### src/rtl/hangman_engine.sv
// hangman_engine: parametrised blind-hangman game engine.
// The word ROM is external: the engine drives word_addr and samples word_data
// one cycle later in LOAD. Each guess is checked against every letter
// position in a single CHECK cycle. A guess that was already used, or that
// equals the pad code, is flagged and costs no try.
module hangman_engine #(
    parameter int               WORD_LEN  = 5,
    parameter int               CHAR_W    = 5,
    parameter int               MAX_TRIES = 7,
    parameter int               IDX_W     = 6,
    parameter logic [CHAR_W-1:0] PAD      = {CHAR_W{1'b1}},
    localparam int              TRY_W     = $clog2(MAX_TRIES + 1)
) (
    input  logic                       clk,
    input  logic                       reset,
    input  logic                       start,
    input  logic                       abort,
    input  logic [IDX_W-1:0]           word_sel,
    output logic [IDX_W-1:0]           word_addr,
    input  logic [WORD_LEN*CHAR_W-1:0] word_data,
    input  logic                       guess_valid,
    input  logic [CHAR_W-1:0]          guess_char,
    output logic                       guess_ready,
    output logic [WORD_LEN-1:0]        revealed,
    output logic [TRY_W-1:0]           tries,
    output logic                       hit,
    output logic                       repeat_guess,
    output logic                       win,
    output logic                       lose
);

    localparam int ALPHA = 2 ** CHAR_W;

    typedef enum logic [2:0] {
        S_IDLE  = 3'd0,
        S_LOAD  = 3'd1,
        S_GUESS = 3'd2,
        S_CHECK = 3'd3,
        S_WIN   = 3'd4,
        S_LOSE  = 3'd5
    } state_t;

    // Bit b of the result flags the character field at word[b*CHAR_W +: CHAR_W],
    // so bit WORD_LEN-1 is letter position 0 (MSB field of the word).
    function automatic logic [WORD_LEN-1:0] pad_mask(
        input logic [WORD_LEN*CHAR_W-1:0] w
    );
        logic [WORD_LEN-1:0] m;
        m = {WORD_LEN{1'b0}};
        for (int b = 0; b < WORD_LEN; b++) begin
            m[b] = (w[b*CHAR_W +: CHAR_W] == PAD);
        end
        return m;
    endfunction

    // Positions equal to the guess that are not yet revealed.
    function automatic logic [WORD_LEN-1:0] match_mask(
        input logic [WORD_LEN*CHAR_W-1:0] w,
        input logic [CHAR_W-1:0]          g,
        input logic [WORD_LEN-1:0]        rev
    );
        logic [WORD_LEN-1:0] m;
        m = {WORD_LEN{1'b0}};
        for (int b = 0; b < WORD_LEN; b++) begin
            m[b] = (w[b*CHAR_W +: CHAR_W] == g) & ~rev[b];
        end
        return m;
    endfunction

    // Registered state
    state_t                      state_r;
    logic                        start_prev_r;
    logic [IDX_W-1:0]            word_addr_r;
    logic [WORD_LEN*CHAR_W-1:0]  word_r;
    logic [CHAR_W-1:0]           guess_r;
    logic [ALPHA-1:0]            used_r;
    logic [WORD_LEN-1:0]         revealed_r;
    logic [TRY_W-1:0]            tries_r;
    logic                        hit_r;
    logic                        repeat_r;
    logic                        win_r;
    logic                        lose_r;
    logic                        guess_ready_r;

    // Next-state values
    state_t                      state_s;
    logic [IDX_W-1:0]            word_addr_s;
    logic [WORD_LEN*CHAR_W-1:0]  word_s;
    logic [CHAR_W-1:0]           guess_s;
    logic [ALPHA-1:0]            used_s;
    logic [WORD_LEN-1:0]         revealed_s;
    logic [TRY_W-1:0]            tries_s;
    logic                        hit_s;
    logic                        repeat_s;

    logic                        start_edge_s;
    logic [WORD_LEN-1:0]         match_s;
    logic [WORD_LEN-1:0]         merged_s;
    logic [TRY_W-1:0]            tries_inc_s;

    assign start_edge_s = start & ~start_prev_r;
    assign match_s      = match_mask(word_r, guess_r, revealed_r);
    assign merged_s     = revealed_r | match_s;
    assign tries_inc_s  = tries_r + TRY_W'(32'd1);

    // Next-state and datapath update; abort overrides every other input.
    always_comb begin
        state_s     = state_r;
        word_addr_s = word_addr_r;
        word_s      = word_r;
        guess_s     = guess_r;
        used_s      = used_r;
        revealed_s  = revealed_r;
        tries_s     = tries_r;
        hit_s       = 1'b0;
        repeat_s    = 1'b0;

        if (abort) begin
            state_s     = S_IDLE;
            word_addr_s = {IDX_W{1'b0}};
            word_s      = {(WORD_LEN*CHAR_W){1'b0}};
            guess_s     = {CHAR_W{1'b0}};
            used_s      = {ALPHA{1'b0}};
            revealed_s  = {WORD_LEN{1'b0}};
            tries_s     = {TRY_W{1'b0}};
        end else begin
            case (state_r)
                S_IDLE: begin
                    word_s     = {(WORD_LEN*CHAR_W){1'b0}};
                    guess_s    = {CHAR_W{1'b0}};
                    used_s     = {ALPHA{1'b0}};
                    revealed_s = {WORD_LEN{1'b0}};
                    tries_s    = {TRY_W{1'b0}};
                    if (start_edge_s) begin
                        word_addr_s = word_sel;
                        state_s     = S_LOAD;
                    end else begin
                        word_addr_s = {IDX_W{1'b0}};
                    end
                end
                S_LOAD: begin
                    word_s     = word_data;
                    revealed_s = pad_mask(word_data);
                    if (&pad_mask(word_data)) begin
                        state_s = S_WIN;
                    end else begin
                        state_s = S_GUESS;
                    end
                end
                S_GUESS: begin
                    // guess_ready is high throughout GUESS, so valid alone completes the transfer.
                    if (guess_valid) begin
                        guess_s = guess_char;
                        state_s = S_CHECK;
                    end else begin
                        state_s = S_GUESS;
                    end
                end
                S_CHECK: begin
                    if (used_r[guess_r] || (guess_r == PAD)) begin
                        repeat_s = 1'b1;
                        state_s  = S_GUESS;
                    end else begin
                        used_s[guess_r] = 1'b1;
                        if (|match_s) begin
                            revealed_s = merged_s;
                            hit_s      = 1'b1;
                            if (&merged_s) begin
                                state_s = S_WIN;
                            end else begin
                                state_s = S_GUESS;
                            end
                        end else begin
                            // Saturating guard; tries is below MAX_TRIES in any reachable CHECK.
                            if (tries_r < TRY_W'(MAX_TRIES)) begin
                                tries_s = tries_inc_s;
                            end else begin
                                tries_s = tries_r;
                            end
                            if (tries_inc_s >= TRY_W'(MAX_TRIES)) begin
                                state_s = S_LOSE;
                            end else begin
                                state_s = S_GUESS;
                            end
                        end
                    end
                end
                S_WIN, S_LOSE: begin
                    if (start_edge_s) begin
                        state_s = S_IDLE;
                    end else begin
                        state_s = state_r;
                    end
                end
                default: begin
                    state_s     = S_IDLE;
                    word_addr_s = {IDX_W{1'b0}};
                    word_s      = {(WORD_LEN*CHAR_W){1'b0}};
                    guess_s     = {CHAR_W{1'b0}};
                    used_s      = {ALPHA{1'b0}};
                    revealed_s  = {WORD_LEN{1'b0}};
                    tries_s     = {TRY_W{1'b0}};
                end
            endcase
        end
    end

    // State, datapath and registered outputs; results are decoded from the next state.
    always_ff @(posedge clk or negedge reset) begin
        if (!reset) begin
            state_r       <= S_IDLE;
            start_prev_r  <= 1'b0;
            word_addr_r   <= {IDX_W{1'b0}};
            word_r        <= {(WORD_LEN*CHAR_W){1'b0}};
            guess_r       <= {CHAR_W{1'b0}};
            used_r        <= {ALPHA{1'b0}};
            revealed_r    <= {WORD_LEN{1'b0}};
            tries_r       <= {TRY_W{1'b0}};
            hit_r         <= 1'b0;
            repeat_r      <= 1'b0;
            win_r         <= 1'b0;
            lose_r        <= 1'b0;
            guess_ready_r <= 1'b0;
        end else begin
            state_r       <= state_s;
            start_prev_r  <= start;
            word_addr_r   <= word_addr_s;
            word_r        <= word_s;
            guess_r       <= guess_s;
            used_r        <= used_s;
            revealed_r    <= revealed_s;
            tries_r       <= tries_s;
            hit_r         <= hit_s;
            repeat_r      <= repeat_s;
            win_r         <= (state_s == S_WIN);
            lose_r        <= (state_s == S_LOSE);
            guess_ready_r <= (state_s == S_GUESS);
        end
    end

    assign word_addr    = word_addr_r;
    assign guess_ready  = guess_ready_r;
    assign revealed     = revealed_r;
    assign tries        = tries_r;
    assign hit          = hit_r;
    assign repeat_guess = repeat_r;
    assign win          = win_r;
    assign lose         = lose_r;

endmodule

### config.mk
export PLATFORM = ihp-sg13g2
export DESIGN_NAME = hangman_engine
export DESIGN_NICKNAME = d
export VERILOG_FILES = /design/src/rtl/hangman_engine.sv
export SDC_FILE = /design/constraint.sdc
export NUM_CORES = 1
export LEC_CHECK = 0
export ABC_AREA = 0
export ABC_CLOCK_PERIOD_IN_PS = 3000
export BUFFER_PORTS_ARGS = -buffer_cell sg13g2_buf_2
export CORE_MARGIN = 24
export CORE_UTILIZATION = 44
export CTS_CLUSTER_DIAMETER = 50
export CTS_CLUSTER_SIZE = 5
export DETAILED_ROUTE_END_ITERATION = 6
export HOLD_SLACK_MARGIN = 0.1
export PLACE_DENSITY = 0.69
export SLEW_MARGIN = 20
export SYNTH_ARGS = -nofsm -noshare
export SYNTH_HDL_FRONTEND = slang
export SYNTH_SLANG_ARGS = --single-unit
### constraint.sdc
create_clock -name clk -period 3 [get_ports clk]
set_clock_uncertainty 0.1 [all_clocks]
set_input_delay 0.3 -clock clk [delete_from_list [all_inputs] [get_ports clk]]
set_output_delay 0.3 -clock clk [all_outputs]
set_load 0.005 [all_outputs]
==> impl_metrics.csv, run 1 <==
group,metric,value,unit
setup_path,critical-path-top-cell-by-count,"buf_1",
timing,number_of_failing_hold_endpoints_at_the_final_stage,0,
timing,fmax,0.437,GHz
finish,synthToLayoutAreaGrowth,18.9,%
logic_synthesis,netlist_area,7940,sq um
clocking,cts-htree-levels,4,
die,die-width,182,microns
setup_path,timing.critical_path.to,"used_r[29]",
setup_path,ff2ff_path_depth,9,
placement,globalplace.congestion,0.515,
setup_path,cp-start-kind,"register",
die,floorplan.initialDensity,46.1,%
die,floorplan.die_area,33200,sq um
detailed_routing,avgRoutedWirePerCell,27.8,microns
detailed_routing,drt-vias-per-instance,6.40,
setup_path,timing_worst_setup_path_type,"reg -> reg",
power_and_ir_drop,vdd.ir_drop.worst,7.18,mV
power_and_ir_drop,sw_frac_of_total,22.1,%
logic_synthesis,cell_type_with_the_largest_total_area_after_synthesis,"dfrbpq_1",
finish,insertedDiodeCount,0,
clocking,clockBufferDepth,2,
logic_synthesis,synthTopCellsByArea,"dfrbpq_1, a22oi_1, nor2_1, a21oi_1, xor2_1",
placement,detailedPlace.worstSlack,0.765,ns
timing,drv_fanout,1,
detailed_routing,route.vias.total,3846,
detailed_routing,drtAntennaViolNets,0,
placement,hpwlAfterDp,12500,microns
finish,layout_commonest_cell,"dfrbpq_1",
die,floorplan.die.height,182,microns
timing,final_min_period_over_clock_period,76.4,%
logic_synthesis,synth.distinct_cells,34,
die,nWellTaps,0,
logic_synthesis,syn_inst,468,
run_status,violations,"fanout limit",
setup_path,timing.critical_path.depth,9,
clocking,resized_gates_after_cts,0,
setup_path,worst-endpoint-arrival,2.40,ns
global_routing,maximum_number_of_pins_on_one_net_before_global_route_repair,17,
global_routing,grt_first_pass_wirelength,26600,microns
power_and_ir_drop,sequential_cell_fraction_of_total_power,57.4,%
finish,nets,632,
logic_synthesis,synth_warn,1,
logic_synthesis,synth_largest_type_area_fraction,51.8,%
setup_path,critPathLaunch,"guess_r[0]",
placement,post_dp_cell_area,8370,sq um
timing,final.min_clock_period,2.29,ns
power_and_ir_drop,pwr-share-clk,25.1,%
timing,worst_setup_slack_final,0.709,ns
global_routing,grt_antenna_before_repair,0,
global_routing,grtUsageTotal,6.95,%
finish,highest_count_cells_in_the_layout_ignoring_fill_and_taps,"dfrbpq_1, inv_1, buf_2",
clocking,cts_sinks,84,
logic_synthesis,average_cell_area_after_synthesis,17.0,sq um
run_status,outcome,"finished, violations left",
detailed_routing,drt-total-wl,16700,microns
timing,worst_pin_slew,0.596,ns
setup_path,register_to_register_path_setup_slack,0.71,ns
finish,utilization,54.9,%
die,number_of_core_rows,34,
setup_path,critical_path_peak_fanout,8,
timing,finalHoldWorstSlack,0.171,ns
logic_synthesis,postSynthNetCount,509,
job,drv_cap,0,
die,floorplan.core_area,17200,sq um
clocking,path_clk_slew,0.04,ns
finish,post_route_cells_drive_above_1_share,13.5,%
clocking,cts_root_buf,"buf_4",
detailed_routing,first_iter_violations,192,
worst_hold_path,holdCritPathClass,"in -> reg",
clocking,cts_buffer_count,17,
timing,grt_setup_unrepaired,"no",
worst_hold_path,whs_path_depth,3,
power_and_ir_drop,static-leakage-power,0.541,uW
timing,timing.setup.tns,0,ns
placement,port_buffers,59,
power_and_ir_drop,power_density,303,nW/um^2
setup_path,r2r_end,"used_r[29]",
setup_path,critical_path_cell_by_cell,"buf_1 > buf_1 > nor4_1 > a221oi_1 > o21ai_1 > nor4_2 > and4_1 > a21oi_1 > nor2_1",
logic_synthesis,synth_seq_cells,84,
power_and_ir_drop,comb_power_share,17.5,%
detailed_routing,drc_errors,0,
power_and_ir_drop,netSwitchingPower,632,uW
setup_path,regToRegStartpoint,"guess_r[0]",
setup_path,required,3.11,ns
timing,timing.final.setup_violations,0,
die,ioPinCount,60,
global_routing,grt-ovfl-total,0,
finish,final_area,9440,sq um
setup_path,crit_slowest_cell,"and4_1",
timing,max-slew-margin-rel,76.2,%
setup_path,timing.critical_path.to_type,"register",
clocking,insertion_delay,0.34,ns
global_routing,grt_pass1_vias,3989,
logic_synthesis,synth-seq-area-share,51.8,%
worst_hold_path,source_of_the_worst_hold_timing_path,"abort",
setup_path,crit_path_max_incr_delay,0.37,ns
setup_path,gate_family_responsible_for_the_most_delay_along_the_worst_path,"simple AND/OR/NAND/NOR gates",
setup_path,worstPathBufferInverterCount,2,
clocking,cts_tree,"built",
logic_synthesis,synth_ff_type,"dfrbpq_1",
detailed_routing,drt_pre_antenna_iters,4,
power_and_ir_drop,internal_power,2230,uW
timing,total_count_of_max_transition_violations_in_the_final_report,0,
-- cells in the mapped netlist, types with 6 or more instances --
library cell	instances
a21o_1	6
a21oi_1	41
a22oi_1	37
and2_1	11
buf_1	16
buf_4	7
dfrbpq_1	84
inv_1	47
mux2_1	15
nand2_1	24
nand3_1	16
nand4_1	14
nor2_1	52
nor2b_1	6
nor3_1	12
o21ai_1	11
xor2_1	24
-- cells by family (layout without fill, tap and decap cells) --
logic type             after synthesis  after routing  share of synthesized area [%]
AO/OA/AOI/OAI                      101            101                           13.1
multiplexers                        16             16                           3.91
flip-flops                          84             84                           51.8
XOR/XNOR                            25             25                           4.57
buffers and inverters               80            213                           8.27
AND/OR/NAND/NOR                    162            162                           18.4
-- flip-flops by register name, indices dropped and copies added, names as in the netlist --
| register | count |
|---|---|
| used_r | 31 |
| word_r | 25 |
| word_addr | 6 |
| guess_r | 5 |
| revealed | 5 |
| state_r | 3 |
| tries | 3 |
| guess_ready | 1 |
| hit | 1 |
| lose | 1 |
| repeat_guess | 1 |
| start_prev_r | 1 |
| win | 1 |
-- routing by layer --
metal | global-route usage [%] | vias to the layer above | part of all wire, % | wire [microns]
Metal1 | - | 1938 | - | -
Metal2 | 17.6 | 1801 | 53 | 8850
Metal3 | 10.8 | 107 | 43 | 7260
Metal4 | 0.214 | 0 | 3.5 | 592
Metal5 | 0 | - | 0 | 0
-- through the flow --
stage / power, uW / cells
global placement: 2120 / 534
global route: 2980 / 601
CTS: 2870 / 601
floorplan: 2000 / 468
finish: 2860 / 601
detailed placement: 2120 / 534
-- power groups by stage --
stage | combinational (uW) | clock [uW] | sequential (uW)
CTS | 497 | 726 | 1640
global placement | 459 | 0 | 1660
finish | 502 | 718 | 1640
floorplan | 356 | 0 | 1640
detailed placement | 464 | 0 | 1660
global route | 557 | 772 | 1650
-- how the worst min path moves through the flow --
stage,end,slack (ns)
6_report,state_r[0],0.17
5_1_grt,state_r[0],0.15
4_1_cts,state_r[0],0.15
3_5_place_dp,used_r[1],0.17
3_3_place_gp,used_r[1],0.17
2_1_floorplan,used_r[30],0.16
-- worst min-delay path, stage by stage --
cell	delay, ns
buf_2	0.06
buf_1	0.15
nor2_1	0.07
-- repair_timing --
action | CTS | global route
endpoints found under the hold margin | 39 | 0
hold buffers | 38 | 0
setup buffers | 0 | 0
-- layout make-up --
type                       instances  area, sq um
fill                             940         7770
sequential                        84         4120
multi-input combinational        304         3170
timing repair buffer             136         1440
clock buffer                      17          392
inverter                          48          263
clock inverter                    12         65.3
No activity file was read; power rests on OpenSTA's default activity.
==> run 2: changes to the inputs <==
ABC_AREA = 1   (was 0)
ABC_CLOCK_PERIOD_IN_PS = 2200   (was 3000)
PLACE_DENSITY = 0.68   (was 0.69)
clock period = 2.2 ns   (was 3 ns; I/O delays follow)
==> run 2 against run 1 <==
Effect of this change:
- the run still ends with fanout limit unresolved
- sequential power up 29%
- utilization is 0.60 points higher
- total power is 39% higher
==> impl_metrics.csv, run 2 <==
group,metric,value,unit
power_and_ir_drop,design_power_total,3990,uW
run_status,outcome,"finished, violations left",
logic_synthesis,synth-seq-area-share,48.1,%
die,nWellTaps,0,
die,floorplan.die_area,35100,sq um
die,floorplan.die.height,187,microns
worst_hold_path,source_of_the_worst_hold_timing_path,"guess_valid",
clocking,cts_root_buf,"buf_8",
timing,max-slew-margin-rel,89.7,%
setup_path,timing.critical_path.to_type,"register",
finish,synthToLayoutAreaGrowth,22.7,%
detailed_routing,drt_pre_antenna_iters,4,
worst_hold_path,hold-path-endpoint,"guess_r[2]",
timing,grt_setup_unrepaired,"no",
finish,fillers,1019,
setup_path,required,2.27,ns
finish,regArea,4120,sq um
power_and_ir_drop,vdd.ir_drop.worst,2.12,mV
finish,final_area,10500,sq um
placement,detailedPlace.worstSlack,0.148,ns
detailed_routing,drc_errors,0,
setup_path,ff2ff_path_depth,17,
global_routing,grtUsageTotal,6.65,%
timing,timing.setup.tns,0,ns
clocking,clockBufferDepth,2,
logic_synthesis,cell_type_with_the_largest_total_area_after_synthesis,"dfrbpq_1",
clocking,path_clk_slew,0.03,ns
detailed_routing,wl_metal4,631,microns
placement,port_buffers,59,
placement,post_dp_cell_area,9050,sq um
setup_path,critical_path_peak_fanout,8,
setup_path,worst-endpoint-arrival,2.00,ns
timing,fmax,0.518,GHz
logic_synthesis,yosys-top-cells-count,"nand2_1, nor2_1, inv_1",
timing,drv_fanout,1,
finish,multi_input_area,3540,sq um
die,floorplan.initialDensity,45.2,%
detailed_routing,metal2_routed_length,9410,microns
global_routing,grt_first_pass_wirelength,27400,microns
placement,hpwlAfterDp,12600,microns
setup_path,r2r_end,"used_r[14]",
logic_synthesis,synth_seq_cells,84,
finish,layout_commonest_cell,"nand2_1",
logic_synthesis,average_cell_area_after_synthesis,14.0,sq um
setup_path,regToRegStartpoint,"guess_r[0]",
clocking,cts-htree-levels,4,
worst_hold_path,holdCritPathClass,"in -> reg",
setup_path,timing_worst_setup_path_type,"reg -> reg",
timing,number_of_failing_hold_endpoints_at_the_final_stage,0,
logic_synthesis,synth.distinct_cells,29,
finish,post_route_cells_drive_above_1_share,15.5,%
clocking,cts.repair_timing.setup_buffer_count,0,
die,floorplan.core_area,18900,sq um
logic_synthesis,netlist_area,8560,sq um
finish,nets,792,
clocking,cts_buffer_count,17,
die,die-width,187,microns
clocking,cts_tree,"built",
logic_synthesis,syn_inst,613,
detailed_routing,first_iter_violations,222,
global_routing,maximum_number_of_pins_on_one_net_before_global_route_repair,17,
timing,worst_setup_slack_final,0.269,ns
setup_path,register_to_register_path_setup_slack,0.27,ns
global_routing,grt_pass1_vias,4292,
setup_path,cp-start-kind,"register",
job,drv_cap,0,
logic_synthesis,synth_largest_type_area_fraction,48.1,%
power_and_ir_drop,static-leakage-power,0.598,uW
global_routing,grt-ovfl-total,0,
timing,final_min_period_over_clock_period,87.8,%
clocking,insertion_delay,0.30,ns
die,number_of_core_rows,36,
global_routing,grt_antenna_before_repair,0,
finish,highest_count_cells_in_the_layout_ignoring_fill_and_taps,"nand2_1, inv_1, nor2_1",
die,ioPinCount,60,
run_status,violations,"fanout limit",
logic_synthesis,most_used_standard_cell_by_instance_count_after_synthesis,"nand2_1",
clocking,cts_sinks,84,
logic_synthesis,synthTopCellsByArea,"dfrbpq_1, nand2_1, nor2_1, inv_1, o21ai_1",
timing,final.min_clock_period,1.93,ns
power_and_ir_drop,power_density,380,nW/um^2
placement,globalplace.congestion,0.488,
logic_synthesis,synth_ff_type,"dfrbpq_1",
detailed_routing,route.vias.total,4225,
logic_synthesis,synth_warn,1,
finish,largest_register_ffs,31,
detailed_routing,drtAntennaViolNets,0,
detailed_routing,drt-vias-per-instance,5.55,
detailed_routing,detailroute.wirelength.metal3,6920,microns
finish,insertedDiodeCount,0,
detailed_routing,avgRoutedWirePerCell,22.3,microns
logic_synthesis,postSynthNetCount,654,
timing,total_count_of_max_transition_violations_in_the_final_report,0,
timing,worst_pin_slew,0.258,ns
finish,registers.top_by_ff_count,"used_r",
detailed_routing,drt-total-wl,17000,microns
worst_hold_path,whs_path_depth,5,
timing,timing.final.setup_violations,0,
[run 2: cell types whose count changed in the layout (fill, tap and decap cells not counted), sizes merged, moves of 5 or more]
cell   previous run  this run
nor2             52       108
buf             115       122
nand4            14         1
mux2             15         0
nand2            24       130
xor2             24        11
and2             11         1
a22oi            37         6
and4              5         0
a21o              6         0
nor4              8         0
nor2b             6        20
o21ai            11        47
inv              60       103
[run 2: final cells by class]
| type | instances | area share, % |
|---|---|---|
| inverter | 91 | 4.92 |
| clock inverter | 12 | 0.622 |
| clock buffer | 17 | 7.13 |
| timing repair buffer | 144 | 14.4 |
| multi-input combinational | 413 | 33.7 |
| sequential | 84 | 39.2 |
[run 2: where the power goes]
group | total, uW | internal (uW) | switching, uW
sequential | 2120 | 2100 | 15.0
combinational | 275 | 121 | 154
clock | 1600 | 1100 | 494
total | 3990 | 3330 | 664
[run 2: worst max-delay path, cell delays in order, from the launching register on]
cell and delay, ns:
dfrbpq_2 0.26, inv_8 0.05, nand2_2 0.06, buf_1 0.17, nor2_1 0.06, nor2_1 0.06
nand2_1 0.06, nand2_1 0.04, nand2_1 0.06, nor2_2 0.07, nand2_2 0.07, inv_2 0.05
nor2_2 0.04, nor2b_2 0.14, buf_2 0.17, buf_1 0.18, nand2_1 0.09, a21oi_1 0.07
[run 2: kinds of logic (layout without fill, tap and decap cells)]
| logic type | Yosys count | in the layout | synth area share, % |
|---|---|---|---|
| compound gates | 96 | 96 | 10.4 |
| xor+xnor | 15 | 15 | 2.54 |
| buf+inv | 116 | 264 | 10.6 |
| flops | 84 | 84 | 48.1 |
| simple gates | 302 | 302 | 28.4 |
[run 2: timing repair]
action	4_1_cts	5_1_grt
gates resized for setup	0	3
hold buffers	39	0
endpoints found under the setup margin	0	9
hold endpoints to repair	41	0
[run 2: stage by stage]
stage          utilization (%)  cells  hold slack [ns]
6_report                  55.5    761            0.135
5_1_grt                   55.5    761            0.134
4_1_cts                   55.4    761            0.122
3_5_place_dp              47.8    693            0.180
3_3_place_gp              47.8    693            0.177
2_1_floorplan                -    613            0.152
[run 2: how the worst max path moves through the flow]
stage	start	to	slack (ns)	depth (start not counted)
5_1_grt	guess_r[0]	used_r[14]	0.08	17
3_3_place_gp	guess_r[1]	used_r[11]	0.28	17
2_1_floorplan	guess_r[1]	used_r[28]	0.79	16
6_report	guess_r[0]	used_r[14]	0.27	17
3_5_place_dp	guess_r[1]	used_r[3]	0.15	17
4_1_cts	guess_r[1]	used_r[3]	0.14	17
[run 2: routing by layer]
| metal | up-vias | share of wire, % | GRT usage, % |
|---|---|---|---|
| Metal1 | 2258 | - | - |
| Metal2 | 1890 | 55 | 17.2 |
| Metal3 | 75 | 41 | 9.89 |
| Metal4 | 2 | 3.7 | 0.423 |
| Metal5 | - | 0.012 | 0 |
==> run 3: changes to the inputs <==
ABC_AREA = 0   (was 1)
PLACE_DENSITY = 0.69   (was 0.68)
==> run 3 against run 2 <==
Effect of this change:
- the flow still finishes with violations (fanout limit)
- critical path type unchanged
- largest cell class unchanged
- die area down 5.4%
- final cell count down 20%
- setup slack worse by 0.081 ns
==> impl_metrics.csv, run 3 (synthesis gave the netlist of run 1 again) <==
group,metric,value,unit
run_status,outcome,"finished, violations left",
run_status,violations,"fanout limit",
finish,nets,640,
setup_path,register_to_register_path_setup_slack,0.19,ns
placement,detailedPlace.worstSlack,0.198,ns
timing,timing.final.setup_violations,0,
timing,final_min_period_over_clock_period,91.4,%
clocking,cts_buffer_count,17,
setup_path,regToRegStartpoint,"guess_r[0]",
die,floorplan.core_area,17200,sq um
die,ioPinCount,60,
timing,worst_pin_slew,0.699,ns
global_routing,grt-ovfl-total,0,
detailed_routing,drt-vias-per-instance,6.29,
setup_path,timing.critical_path.to_type,"register",
global_routing,grtUsageTotal,6.81,%
finish,layout_commonest_cell,"dfrbpq_1",
die,nWellTaps,0,
timing,timing.setup.tns,0,ns
global_routing,grt_pass1_vias,3934,
finish,post_route_cells_drive_above_1_share,14.8,%
placement,globalplace.congestion,0.512,
setup_path,required,2.30,ns
timing,final.min_clock_period,2.01,ns
clocking,cts-htree-levels,4,
job,drv_cap,0,
die,die-width,182,microns
timing,total_count_of_max_transition_violations_in_the_final_report,0,
global_routing,grt_first_pass_wirelength,26000,microns
timing,worst_setup_slack_final,0.188,ns
clocking,cts_tree,"built",
clocking,cts_root_buf,"buf_4",
global_routing,maximum_number_of_pins_on_one_net_before_global_route_repair,17,
detailed_routing,drc_errors,0,
setup_path,ff2ff_path_depth,9,
global_routing,grt_antenna_before_repair,0,
power_and_ir_drop,internal_power,3050,uW
detailed_routing,route.vias.total,3829,
finish,largest_register_ffs,31,
finish,registers.top_by_ff_count,"used_r",
timing,max-slew-margin-rel,72.1,%
clocking,path_clk_slew,0.04,ns
placement,hpwlAfterDp,12300,microns
power_and_ir_drop,power_density,411,nW/um^2
clocking,clockBufferDepth,2,
worst_hold_path,whs_path_depth,5,
die,number_of_core_rows,34,
timing,number_of_failing_hold_endpoints_at_the_final_stage,0,
power_and_ir_drop,pwr-share-clk,25.0,%
die,floorplan.die_area,33200,sq um
finish,fillers,949,
setup_path,critical_path_peak_fanout,8,
placement,port_buffers,59,
die,floorplan.die.height,182,microns
power_and_ir_drop,netSwitchingPower,866,uW
power_and_ir_drop,sequential_cell_fraction_of_total_power,57.2,%
worst_hold_path,hold-path-endpoint,"state_r[0]",
setup_path,cp-start-kind,"register",
timing,finalHoldWorstSlack,0.170,ns
timing,fmax,0.497,GHz
detailed_routing,drt_pre_antenna_iters,4,
power_and_ir_drop,comb_power_share,17.8,%
finish,regArea,4120,sq um
clocking,insertion_delay,0.34,ns
finish,insertedDiodeCount,0,
worst_hold_path,source_of_the_worst_hold_timing_path,"guess_valid",
setup_path,worst-endpoint-arrival,2.12,ns
detailed_routing,avgRoutedWirePerCell,27.1,microns
finish,multi_input_area,3170,sq um
setup_path,timing_worst_setup_path_type,"reg -> reg",
setup_path,critPathLaunch,"guess_r[0]",
worst_hold_path,holdCritPathClass,"in -> reg",
timing,drv_fanout,1,
finish,synthToLayoutAreaGrowth,20.0,%
timing,grt_setup_unrepaired,"no",
detailed_routing,drtAntennaViolNets,0,
power_and_ir_drop,static-leakage-power,0.533,uW
clocking,cts_sinks,84,
detailed_routing,first_iter_violations,203,
finish,highest_count_cells_in_the_layout_ignoring_fill_and_taps,"dfrbpq_1, buf_2, inv_1",
power_and_ir_drop,sw_frac_of_total,22.1,%
power_and_ir_drop,vdd.ir_drop.worst,5.34,mV
die,floorplan.initialDensity,46.1,%
setup_path,r2r_end,"used_r[21]",
detailed_routing,drt-total-wl,16500,microns
run 3: changes by cell type in the layout (fill, tap and decap cells not counted), sizes merged, moves of 5 or more:
cell | before | now
nand2 | 130 | 24
nor2 | 108 | 52
inv | 103 | 60
o21ai | 47 | 11
a22oi | 6 | 37
mux2 | 0 | 15
nor2b | 20 | 6
nand4 | 1 | 14
xor2 | 11 | 24
and2 | 1 | 11
nor4 | 0 | 8
a21o | 0 | 6
and4 | 0 | 5
run 3: worst max-delay path by stage:
stage                 endpoint  slack, ns  cells after the start
finish              used_r[21]       0.19                      9
global route          tries[2]       0.03                     10
CTS                 used_r[21]       0.20                      9
detailed placement  used_r[21]       0.20                      9
global placement      tries[1]       0.22                     10
floorplan           used_r[20]       0.53                     10
run 3: layout make-up:
class	instances	share of cell area (%)
flip-flops and latches	84	43.2
multi-input cells	304	33.3
repair buffers	144	16.0
clock buffers	17	4.11
inverters	48	2.76
clock inverters	12	0.685
run 3: power groups by stage:
stage	sequential [uW]	combinational, uW	clock, uW
after floorplan	2240	485	0
after global placement	2260	633	0
after detailed placement	2270	645	0
after CTS	2240	690	999
after global routing	2250	779	1070
final	2240	697	979
run 3: per-stage QoR:
stage / cell area [sq um] / util, % / std cells / total power (uW)
3_5_place_dp: 8440 / 49.0 / 541 / 2910
4_1_cts: 9530 / 55.4 / 609 / 3930
2_1_floorplan: 7940 / - / 468 / 2720
5_1_grt: 9530 / 55.4 / 609 / 4100
3_3_place_gp: 8440 / 49.0 / 541 / 2900
6_report: 9530 / 55.4 / 609 / 3920
run 3: timing repair:
item	in CTS	in global routing
hold buffers	39	0
setup buffers	0	0
hold endpoints to repair	45	0
gates resized for setup	0	0
run 3: layer usage:
layer | global-route usage, % | wire length, microns | vias to the layer above
Metal1 | - | - | 1955
Metal5 | 0 | 0 | -
Metal4 | 0 | 462 | 0
Metal3 | 10.2 | 6980 | 96
Metal2 | 17.9 | 9050 | 1778
run 3: critical path: stages, from the launching register on:
cell	delay [ns]
dfrbpq_1	0.22
buf_2	0.18
mux4_1	0.26
nand3b_1	0.05
nand4_1	0.12
and2_1	0.14
nor4_2	0.27
and4_1	0.35
a21oi_1	0.11
nor2_1	0.08
